==> src/rtl/bounce_box_gen.sv <==
// Bouncing box pattern generator for the VGA output stage.
// Box position steps once per frame at the start of vertical blanking, so the visible image never tears.
module bounce_box_gen #(
  parameter int unsigned H_VISIBLE = 640,
  parameter int unsigned V_VISIBLE = 480,
  parameter int unsigned BOX_SIZE  = 32,
  parameter int unsigned SPEED     = 2,
  parameter int unsigned INIT_X    = 0,
  parameter int unsigned INIT_Y    = 0,
  parameter logic [7:0]  BOX_COLOR = 8'hE0,
  parameter logic [7:0]  BG_COLOR  = 8'h03
) (
  input  logic       vgaclk,
  input  logic       rst,
  input  logic [9:0] hc,
  input  logic [9:0] vc,
  input  logic       pause,
  output logic [2:0] out_red,
  output logic [2:0] out_green,
  output logic [1:0] out_blue,
  output logic       frame_tick,
  output logic [7:0] bounce_count
);

  localparam logic [10:0] XMax = 11'(H_VISIBLE - BOX_SIZE);
  localparam logic [10:0] YMax = 11'(V_VISIBLE - BOX_SIZE);
  localparam logic [10:0] Spd  = 11'(SPEED);
  localparam logic [10:0] Box  = 11'(BOX_SIZE);

  logic [9:0]  box_x_q, box_x_d, box_y_q, box_y_d;
  logic        dir_x_q, dir_x_d, dir_y_q, dir_y_d;
  logic [7:0]  bounce_q;
  logic        tick_q;
  logic        update, bounce_x, bounce_y;
  logic [10:0] x_ext, y_ext, x_inc, x_dec, y_inc, y_dec;
  logic [10:0] hc_ext, vc_ext;
  logic [7:0]  color;

  assign update = (hc == 10'd0) && (vc == 10'(V_VISIBLE));
  // 11-bit arithmetic keeps the edge comparisons free of wrap-around
  assign x_ext  = {1'b0, box_x_q};
  assign y_ext  = {1'b0, box_y_q};
  assign x_inc  = x_ext + Spd;
  assign x_dec  = x_ext - Spd;
  assign y_inc  = y_ext + Spd;
  assign y_dec  = y_ext - Spd;

  always_comb begin
    box_x_d  = x_inc[9:0];
    dir_x_d  = dir_x_q;
    bounce_x = 1'b0;
    if (dir_x_q) begin
      if (x_inc >= XMax) begin
        box_x_d  = XMax[9:0];
        dir_x_d  = 1'b0;
        bounce_x = 1'b1;
      end
    end else if (x_ext <= Spd) begin
      box_x_d  = 10'd0;
      dir_x_d  = 1'b1;
      bounce_x = 1'b1;
    end else begin
      box_x_d  = x_dec[9:0];
    end
  end

  always_comb begin
    box_y_d  = y_inc[9:0];
    dir_y_d  = dir_y_q;
    bounce_y = 1'b0;
    if (dir_y_q) begin
      if (y_inc >= YMax) begin
        box_y_d  = YMax[9:0];
        dir_y_d  = 1'b0;
        bounce_y = 1'b1;
      end
    end else if (y_ext <= Spd) begin
      box_y_d  = 10'd0;
      dir_y_d  = 1'b1;
      bounce_y = 1'b1;
    end else begin
      box_y_d  = y_dec[9:0];
    end
  end

  always_ff @(posedge vgaclk) begin
    if (rst) begin
      box_x_q  <= 10'(INIT_X);
      box_y_q  <= 10'(INIT_Y);
      dir_x_q  <= 1'b1;
      dir_y_q  <= 1'b1;
      bounce_q <= 8'd0;
      tick_q   <= 1'b0;
    end else begin
      tick_q <= update;
      if (update && !pause) begin
        box_x_q <= box_x_d;
        box_y_q <= box_y_d;
        dir_x_q <= dir_x_d;
        dir_y_q <= dir_y_d;
        if (bounce_x || bounce_y) begin
          bounce_q <= bounce_q + 8'd1;
        end
      end
    end
  end

  assign hc_ext = {1'b0, hc};
  assign vc_ext = {1'b0, vc};

  always_comb begin
    color = BG_COLOR;
    if (hc >= 10'(H_VISIBLE) || vc >= 10'(V_VISIBLE)) begin
      color = 8'h00;
    end else if (hc >= box_x_q && hc_ext < x_ext + Box &&
                 vc >= box_y_q && vc_ext < y_ext + Box) begin
      color = BOX_COLOR;
    end
  end

  assign out_red      = color[7:5];
  assign out_green    = color[4:2];
  assign out_blue     = color[1:0];
  assign frame_tick   = tick_q;
  assign bounce_count = bounce_q;

endmodule

==> config.mk <==
export PLATFORM = asap7
export DESIGN_NAME = bounce_box_gen
export DESIGN_NICKNAME = d
export VERILOG_FILES = /design/src/rtl/bounce_box_gen.sv
export SDC_FILE = /design/constraint.sdc
export NUM_CORES = 1
export LEC_CHECK = 0
export ABC_AREA = 1
export BUFFER_PORTS_ARGS = -buffer_cell BUFx3_ASAP7_75t_R
export CAP_MARGIN = 40
export CORE_MARGIN = 0.75
export CORE_UTILIZATION = 55
export CORNER = WC
export DETAILED_ROUTE_END_ITERATION = 8
export PLACE_DENSITY = 0.77
export SLEW_MARGIN = 10
export SYNTH_ARGS = -nofsm -noshare
export SYNTH_HDL_FRONTEND = slang
export SYNTH_SLANG_ARGS = --single-unit
==> constraint.sdc <==
# times in ps, capacitances in fF
create_clock -name vgaclk -period 690 [get_ports vgaclk]
set_input_delay 172.5 -clock vgaclk [delete_from_list [all_inputs] [get_ports vgaclk]]
set_output_delay 172.5 -clock vgaclk [all_outputs]
set_load 10 [all_outputs]
==> results of run 1 <==
synthesized netlist by cell type, types with 13 or more instances:
master	n
OAI21x1	26
AND3x1	13
BUFx2	13
INVx1	56
NOR2x1	48
DFFHQNx1	29
OA21x2	21
NAND2x1	43
AND2x2	20
AO21x1	27
XOR2x2	16
AOI21x1	29
routing by layer:
metal | part of all wire | GRT usage
M6 | 0 | 0
M2 | 0.40 | 0.2246
M4 | 0.087 | 0.02170
M7 | 0 | 0
M5 | 0.017 | 0.01914
M3 | 0.49 | 0.1952
worst paths after layout:
path                endpoint  slack [ps]  depth (start not counted)
min reg2reg  bounce_count[3]         101                          3
min          bounce_count[3]         101                          3
max               out_red[1]         -12                          9
max reg2reg  bounce_count[5]         146                         10
worst max-delay path, stage by stage, from the launching register on:
cell	delay, ps
DFFHQNx1	101
BUFx5	59
XNOR2x2	62
AO32x1	46
AO21x1	38
AOI21x1	22
NAND2x1	19
BUFx3	33
NOR3x2	25
BUFx6f	42
power by group:
part | total [uW] | switching [uW] | leakage [uW] | internal, uW
Clock | 23.5 | 14.1 | 0.00860 | 9.38
Combinational | 16.7 | 9.30 | 0.729 | 6.72
Sequential | 38.9 | 0.0000498 | 0.0742 | 38.9
logic make-up after synthesis:
| kind of cell | count (synthesis) | share of synthesized area |
|---|---|---|
| adders and majority gates | 3 | 0.007792 |
| DFF | 29 | 0.1674 |
| xor gates and xnor gates | 25 | 0.07937 |
| AOI/OAI and AO/OA | 124 | 0.2805 |
| buffers and inverters | 95 | 0.1186 |
| and+or+nand+nor | 174 | 0.3455 |
| other | 1 | 0.0008658 |
sequential cells by signal, indices dropped and copies added (netlist names):
name	flops
bounce_count	8
box_x_q	9
box_y_q	9
dir_x_q	1
dir_y_q	1
frame_tick	1
timing repair:
| action | 4_1_cts | 5_1_grt |
|---|---|---|
| cloned | 0 | 0 |
| pin swaps | 16 | 5 |
| resized for setup | 25 | 1 |
| endpoints found under the setup margin | 5 | 5 |
| setup buffers | 13 | 0 |
per-stage QoR:
step,utilization,std cells
floorplan,-,453
global placement,0.6021,547
detailed placement,0.6021,547
CTS,0.6289,568
global route,0.6292,568
finish,0.6292,568
area by class of cell:
type | count | area [um^2]
Clock buffer | 7 | 0.5540
Clock inverter | 1 | 0.07290
Fill cell | 491 | 33.49
Inverter | 66 | 3.222
Multi-Input combinational cell | 326 | 36.51
Sequential cell | 29 | 8.456
Tap cell | 70 | 2.041
Tie cell | 3 | 0.1312
Timing Repair Buffer | 66 | 5.847
==> flow_summary_export.csv, run 1 <==
group,metric,value,unit
timing,fmax,1425,MHz
timing,fin_crit_sh,1.017,
yosys,ys_ff_latch,29,
route,drtIter0Drc,40,
die,fp.dieH,11.08,um
grt,grt_max_degree,21,
critical_path,critPathLaunch,"box_x_q[5]",
yosys,ys_seq_area_frac,0.1674,
yosys,yosysTopAreaCell,"DFFHQNx1",
die,coreArea,90.32,um^2
clock_network,cts.reportedPaths.clkPinSlew,48,ps
timing,fin_skew,8.990,ps
place,hpwl,755.7,um
timing,fin_ws,-11.64,ps
finish,area_delta_synth_final,12.50,%
grt,grt-ovfl-total,0,
route,avgViaCountPerCell,6.713,
clock_network,cts_tree,"built",
clock_network,cts_hold_buf,0,
route,wl_m2,376,um
finish,final_common_cell,"INVx1",
power,p_per_area,1393,mW/mm^2
critical_path,arrival,529,ps
finish,fin_nets,520,
timing,rsz0062_at_grt,"true",
timing,fin_tns_setup,-41.29,ps
die,die_w,11.08,um
clock_network,cts_root_buffer,"BUFx2",
timing,min_period,701.6,ps
die,start_util,0.5593,
place,place_ws,3.120,ps
timing,hold_violations,0,
yosys,synthCells,451,
route,num_vias,3813,
finish,antenna_cells,0,
outcome,status,"complete, but fails checks",
min_path,hold_class,"flip-flop to flip-flop",
power,ir_worst_vdd,0.6180,mV
clock_network,clock_latency,77,ps
place,io_buffer_count,36,
flow_run,drv_cap,0,
power,p_total,79.19,uW
critical_path,worstPathMaxFanout,11,
critical_path,worst_setup_path_start_kind,"flip-flop",
power,power_leakage,0.8113,uW
yosys,syn_avg_cell_area,0.1120,um^2
timing,slew_violations,0,
finish,drive_above_1_share,0.3795,
finish,final_cell_mix,"INVx1 (52), NAND2x1 (43), NOR2x1 (43)",
critical_path,required,518,ps
critical_path,worstReg2RegStart,"box_y_q[2]",
yosys,synth.top_cell.area_share,0.1674,
clock_network,cts_inserted_buffers,5,
finish,finalInstanceArea,56.83,um^2
timing,setup_viol,5,
yosys,yosys_warnings,1,
grt,grt_pass1_vias,3634,
yosys,synth_area_leaders,"DFFHQNx1 (17%), NOR2x1 (8.3%), NAND2x1 (7.4%)",
critical_path,crit_type,"flip-flop to output pin",
critical_path,end_kind,"output pin",
route,first_pass_iters,2,
yosys,dominantRegCellSynth,"DFFHQNx1",
clock_network,cts_htree_levels,2,
route,wl_m4,81,um
outcome,violations,"negative setup slack",
route,wl,930,um
grt,grt_pass1_wl,1.560,mm
yosys,ys_async_sr_fraction,0,
die,num_io_pins,40,
timing,worst_pin_slew,154.3,ps
route,drc,0,
place,place_congestion,0.5822,
place,place_area,54.38,um^2
die,row_count,35,
yosys,synth_area,50.52,um^2
timing,holdWs,101.2,ps
route,ant_nets,0,
clock_network,cts.sinks,29,
route,wire_per_inst,1.637,um
clock_network,cts_buffer_depth,2,
timing,worst_slew_margin_rel,0.5177,
min_path,hp-start,"bounce_count[3]",
route,wl_m3,457,um
yosys,ys_types,46,
die,die-area,122.9,um^2
grt,grtUsageTotal,0.09544,
Note: power is estimated with default switching activity, not from simulation.
==> inputs of run 2 (changes only) <==
--- a/config.mk
+++ b/config.mk
@@ -17,3 +17,4 @@
 export SYNTH_ARGS = -nofsm -noshare
 export SYNTH_HDL_FRONTEND = slang
 export SYNTH_SLANG_ARGS = --single-unit
+export TNS_END_PERCENT = 30
==> flow_summary_export.csv, run 2 (same netlist as run 1, synthesis figures left out) <==
group,metric,value,unit
critical_path,critical_path.slowest_cell,"DFFHQNx2",
grt,grt-ovfl-total,0,
route,avgViaCountPerCell,6.604,
timing,worst_pin_slew,147.4,ps
timing,fin_skew,10.08,ps
route,ant_nets,0,
finish,area_delta_synth_final,12.38,%
grt,grt_pass1_vias,3577,
clock_network,clock_latency,79,ps
power,pwr-share-comb,0.200,
finish,final_cell_mix,"INVx1 (52), NOR2x1 (46), NAND2x1 (43)",
timing,fmax,1421,MHz
finish,drive_above_1_share,0.3792,
timing,setup_viol,5,
clock_network,cts_root_buffer,"BUFx2",
critical_path,worst_setup_path_start_kind,"flip-flop",
place,io_buffer_count,36,
power,p_int,56.82,uW
critical_path,critPathLaunch,"box_y_q[8]",
route,wl,941,um
power,power_leakage,0.8096,uW
timing,min_period,703.6,ps
finish,fill_cells,489,
clock_network,cts_buffer_depth,2,
outcome,status,"complete, but fails checks",
finish,fin_nets,523,
timing,holdWs,101.6,ps
power,seqPwrFrac,0.476,
power,ir_worst_vdd,0.9419,mV
timing,slew_violations,0,
die,die-area,122.9,um^2
clock_network,cts.reportedPaths.clkPinSlew,53,ps
timing,hold_violations,0,
clock_network,cts_inserted_buffers,5,
timing,worst_slew_margin_rel,0.5393,
route,wire_per_inst,1.648,um
route,drtIter0Drc,60,
route,num_vias,3771,
critical_path,ff2ff_setup_slack,137,ps
timing,fin_crit_sh,1.020,
outcome,violations,"negative setup slack",
critical_path,worstPathMaxFanout,3,
die,start_util,0.5593,
critical_path,crit_type,"flip-flop to output pin",
critical_path,end_kind,"output pin",
grt,grt_max_degree,21,
die,coreArea,90.32,um^2
critical_path,required,518,ps
timing,rsz0062_at_grt,"true",
clock_network,cts_htree_levels,2,
finish,final_common_cell,"INVx1",
place,place_congestion,0.5651,
place,hpwl,765.4,um
die,fp.dieH,11.08,um
route,first_pass_iters,2,
critical_path,crit_chain,"BUFx6f > XNOR2x2 > OR3x1 > NOR2x1 > AND2x2 > AO21x1 > OAI21x1 > INVx1 > AOI21x1 > BUFx6f",
die,row_count,35,
die,die_w,11.08,um
die,num_io_pins,40,
critical_path,worstReg2RegStart,"box_y_q[2]",
min_path,hold_class,"flip-flop to flip-flop",
clock_network,cts_tree,"built",
flow_run,drv_cap,0,
power,switchingPower,24.06,uW
finish,final_util,0.6286,
grt,grt_pass1_wl,1.586,mm
grt,grtUsageTotal,0.09774,
min_path,hp-start,"bounce_count[3]",
critical_path,crit_top_cell,"BUFx6f",
power,p_per_area,1439,mW/mm^2
power,pwr-share-clk,0.323,
clock_network,cts.sinks,29,
clock_network,cts_hold_buf,0,
critical_path,arrival,531,ps
power,p_sw_frac,0.2945,
route,drc,0,
critical_path,max_stage_delay,113,ps
timing,fin_ws,-13.56,ps
finish,antenna_cells,0,
[run 2: changes by cell type in the layout (fill, tap and decap cells not counted), sizes merged]
| cell | delta |
|---|---|
| BUF | +2 |
| INV | +1 |
[run 2: timing repair]
item / 4_1_cts / 5_1_grt
setup endpoints to repair: 5 / 5
resized for setup: 14 / 1
setup buffers: 18 / 0
pin swaps: 12 / 1
[run 2: final cells by class]
| cell class | instances | area (um^2) | area share |
|---|---|---|---|
| clock buffers | 6 | 0.5686 | 0.01002 |
| clock inverters | 2 | 0.1458 | 0.002568 |
| inverters | 66 | 3.222 | 0.05675 |
| multi-input cells | 326 | 36.28 | 0.6389 |
| flip-flops and latches | 29 | 8.471 | 0.1492 |
| well taps | 70 | 2.041 | 0.03595 |
| tie cells | 3 | 0.1312 | 0.002311 |
| repair buffers | 69 | 5.919 | 0.1043 |
[run 2: path summary, 6_finish.rpt]
path	end	depth (start not counted)
setup / recovery	out_blue[1]	10
hold / removal	bounce_count[3]	3
setup reg to reg	bounce_count[4]	11
hold reg to reg	bounce_count[3]	3
[run 2: power by group through the flow]
stage,logic (uW),clock network [uW],registers (uW)
floorplan,13.0,0,40.6
global placement,16.0,0,40.6
detailed placement,16.1,0,40.6
CTS,16.4,26.6,38.9
global route,17.1,28.1,38.9
finish,16.4,26.4,38.9
[run 2: critical path: cells and delay by family, from the launching register on]
kind	cells	cell delay, ps
flops	1	113
simple gates	3	107
buf+inv	3	102
compound gates	3	89
xor+xnor	1	38
[run 2: per-layer routing]
metal | vias up | track usage | wire length, um
M7 | - | 0 | 0
M6 | 0 | 0 | 0
M5 | 0 | 0.01914 | 15
M4 | 18 | 0.02104 | 84
M3 | 190 | 0.1942 | 450
M2 | 2007 | 0.2381 | 391
M1 | 1556 | - | -
[run 2: per-stage QoR]
step           setup slack, ps  cell area, um^2  TNS, ps  power, uW  cells
6_report                -13.56            56.77   -29.74      81.68    571
4_1_cts                 -15.21            56.76   -37.08      81.96    571
2_1_floorplan           -28.36            51.06   -66.02      53.63    453
5_1_grt                 -37.63            56.77   -146.5      84.16    571
3_3_place_gp             2.327            54.22        0      56.61    545
3_5_place_dp            -10.57            54.22   -20.54      56.71    545
==> inputs of run 3 (changes only) <==
--- a/config.mk
+++ b/config.mk
@@ -13,6 +13,7 @@
 export CORNER = WC
 export DETAILED_ROUTE_END_ITERATION = 8
 export PLACE_DENSITY = 0.77
+export RECOVER_POWER = 25
 export SLEW_MARGIN = 10
 export SYNTH_ARGS = -nofsm -noshare
 export SYNTH_HDL_FRONTEND = slang
==> flow_summary_export.csv, run 3 (same netlist as run 1, synthesis figures left out) <==
group,metric,value,unit
outcome,status,"complete, but fails checks",
outcome,violations,"negative setup slack",
clock_network,cts_buffer_depth,2,
grt,gr-usage-m4,0.02104,
route,first_pass_iters,2,
route,avgViaCountPerCell,6.594,
power,seqPwrFrac,0.477,
critical_path,worst_setup_path_start_kind,"flip-flop",
finish,final_util,0.6266,
die,die_w,11.08,um
place,io_buffer_count,36,
critical_path,required,518,ps
die,row_count,35,
critical_path,worstPathMaxFanout,3,
timing,hold_violations,0,
timing,min_period,703.6,ps
power,p_int,56.79,uW
clock_network,cts_htree_levels,2,
clock_network,cts_inserted_buffers,5,
finish,final_common_cell,"INVx1",
critical_path,arrival,531,ps
grt,grt_pass1_vias,3577,
flow_run,drv_cap,0,
power,switchingPower,24.06,uW
grt,use_m3,0.1942,
finish,drive_above_1_share,0.3772,
timing,worst_pin_slew,147.0,ps
critical_path,crit_type,"flip-flop to output pin",
clock_network,cts_tree,"built",
die,coreArea,90.32,um^2
clock_network,cts.sinks,29,
timing,fin_ws,-13.63,ps
power,p_sw_frac,0.2947,
grt,grt_max_degree,21,
finish,antenna_cells,0,
die,fp.dieH,11.08,um
power,ir_worst_vdd,0.9581,mV
timing,holdWs,101.2,ps
critical_path,end_kind,"output pin",
grt,grtUsagem2,0.2381,
clock_network,clock_latency,79,ps
timing,fin_tns_setup,-30.08,ps
clock_network,cts.reportedPaths.clkPinSlew,53,ps
grt,grt_pass1_wl,1.586,mm
power,p_per_area,1443,mW/mm^2
place,place_area,54.22,um^2
power,power_leakage,0.8006,uW
min_path,hold_class,"flip-flop to flip-flop",
power,pwr-share-comb,0.200,
route,ant_nets,0,
route,wire_per_inst,1.648,um
die,start_util,0.5593,
finish,finalInstanceArea,56.60,um^2
die,num_io_pins,40,
timing,fmax,1421,MHz
timing,fin_skew,10.11,ps
place,place_ws,-10.57,ps
timing,worst_slew_margin_rel,0.5405,
place,hpwl,765.4,um
power,pwr-share-clk,0.323,
timing,slew_violations,0,
finish,final_cell_mix,"INVx1 (52), NOR2x1 (47), NAND2x1 (43)",
route,num_vias,3765,
die,die-area,122.9,um^2
route,wl,941,um
finish,fill_cells,493,
route,drtIter0Drc,61,
timing,fin_crit_sh,1.020,
clock_network,cts_root_buffer,"BUFx2",
timing,rsz0062_at_grt,"true",
grt,grtUsageTotal,0.09774,
grt,grt-ovfl-total,0,
place,place_congestion,0.5651,
finish,area_delta_synth_final,12.03,%
route,drc,0,
finish,fin_nets,523,
grt,grt_busiest_layer,"M2",
timing,setup_viol,5,
[run 3: cell count changes in the layout (fill, tap and decap cells not counted)]
cell | previous run | this run
BUFx2 | 29 | 37
BUFx3 | 41 | 33
NOR2x1 | 46 | 47
NOR2x2 | 11 | 10
[run 3: cell type report]
class | instances | area [um^2] | area share
clock buffer | 6 | 0.5686 | 0.01005
timing repair buffer | 69 | 5.803 | 0.1025
clock inverter | 2 | 0.1458 | 0.002576
sequential | 29 | 8.471 | 0.1497
inverter | 66 | 3.222 | 0.05693
tap | 70 | 2.041 | 0.03606
multi-input combinational | 326 | 36.22 | 0.6399
tie | 3 | 0.1312 | 0.002318
[run 3: final timing paths]
kind / startpoint / endpoint / slack (ps) / cells after the start
worst min-delay path: bounce_count[3] / bounce_count[3] / 101 / 3
worst max register to register: box_x_q[2] / bounce_count[4] / 127 / 12
worst max-delay path: box_y_q[8] / out_blue[1] / -14 / 10
worst min register to register: bounce_count[3] / bounce_count[3] / 101 / 3
[run 3: power groups by stage]
stage	Combinational (uW)	Sequential (uW)	Clock [uW]
floorplan	13.0	40.6	0
detailed placement	16.1	40.6	0
CTS	16.4	38.9	26.6
global placement	16.0	40.6	0
finish	16.3	38.9	26.4
global route	17.1	38.9	28.1
[run 3: stage by stage]
stage / instances / total power [uW]
floorplan: 453 / 53.63
global placement: 545 / 56.61
detailed placement: 545 / 56.71
CTS: 571 / 81.96
global route: 571 / 84.12
finish: 571 / 81.65
[run 3: routing by layer]
metal  part of all wire  routed length, um
M7                    0                  0
M6                    0                  0
M5                0.016                 15
M4                0.089                 84
M3                 0.48                450
M2                 0.42                391
[run 3: timing repair]
item	CTS	global route
setup endpoints to repair	5	5
hold buffers	0	0
cloned	0	0
setup buffers	18	0
resized for setup	14	1
pin swaps	12	1
[run 3: critical path, stage by stage, from the launching register on]
cell      delay [ps]
DFFHQNx2         113
BUFx6f            36
XNOR2x2           38
OR3x1             52
NOR2x1            24
AND2x2            31
AO21x1            33
OAI21x1           31
INVx1             24
AOI21x1           26
BUFx6f            42
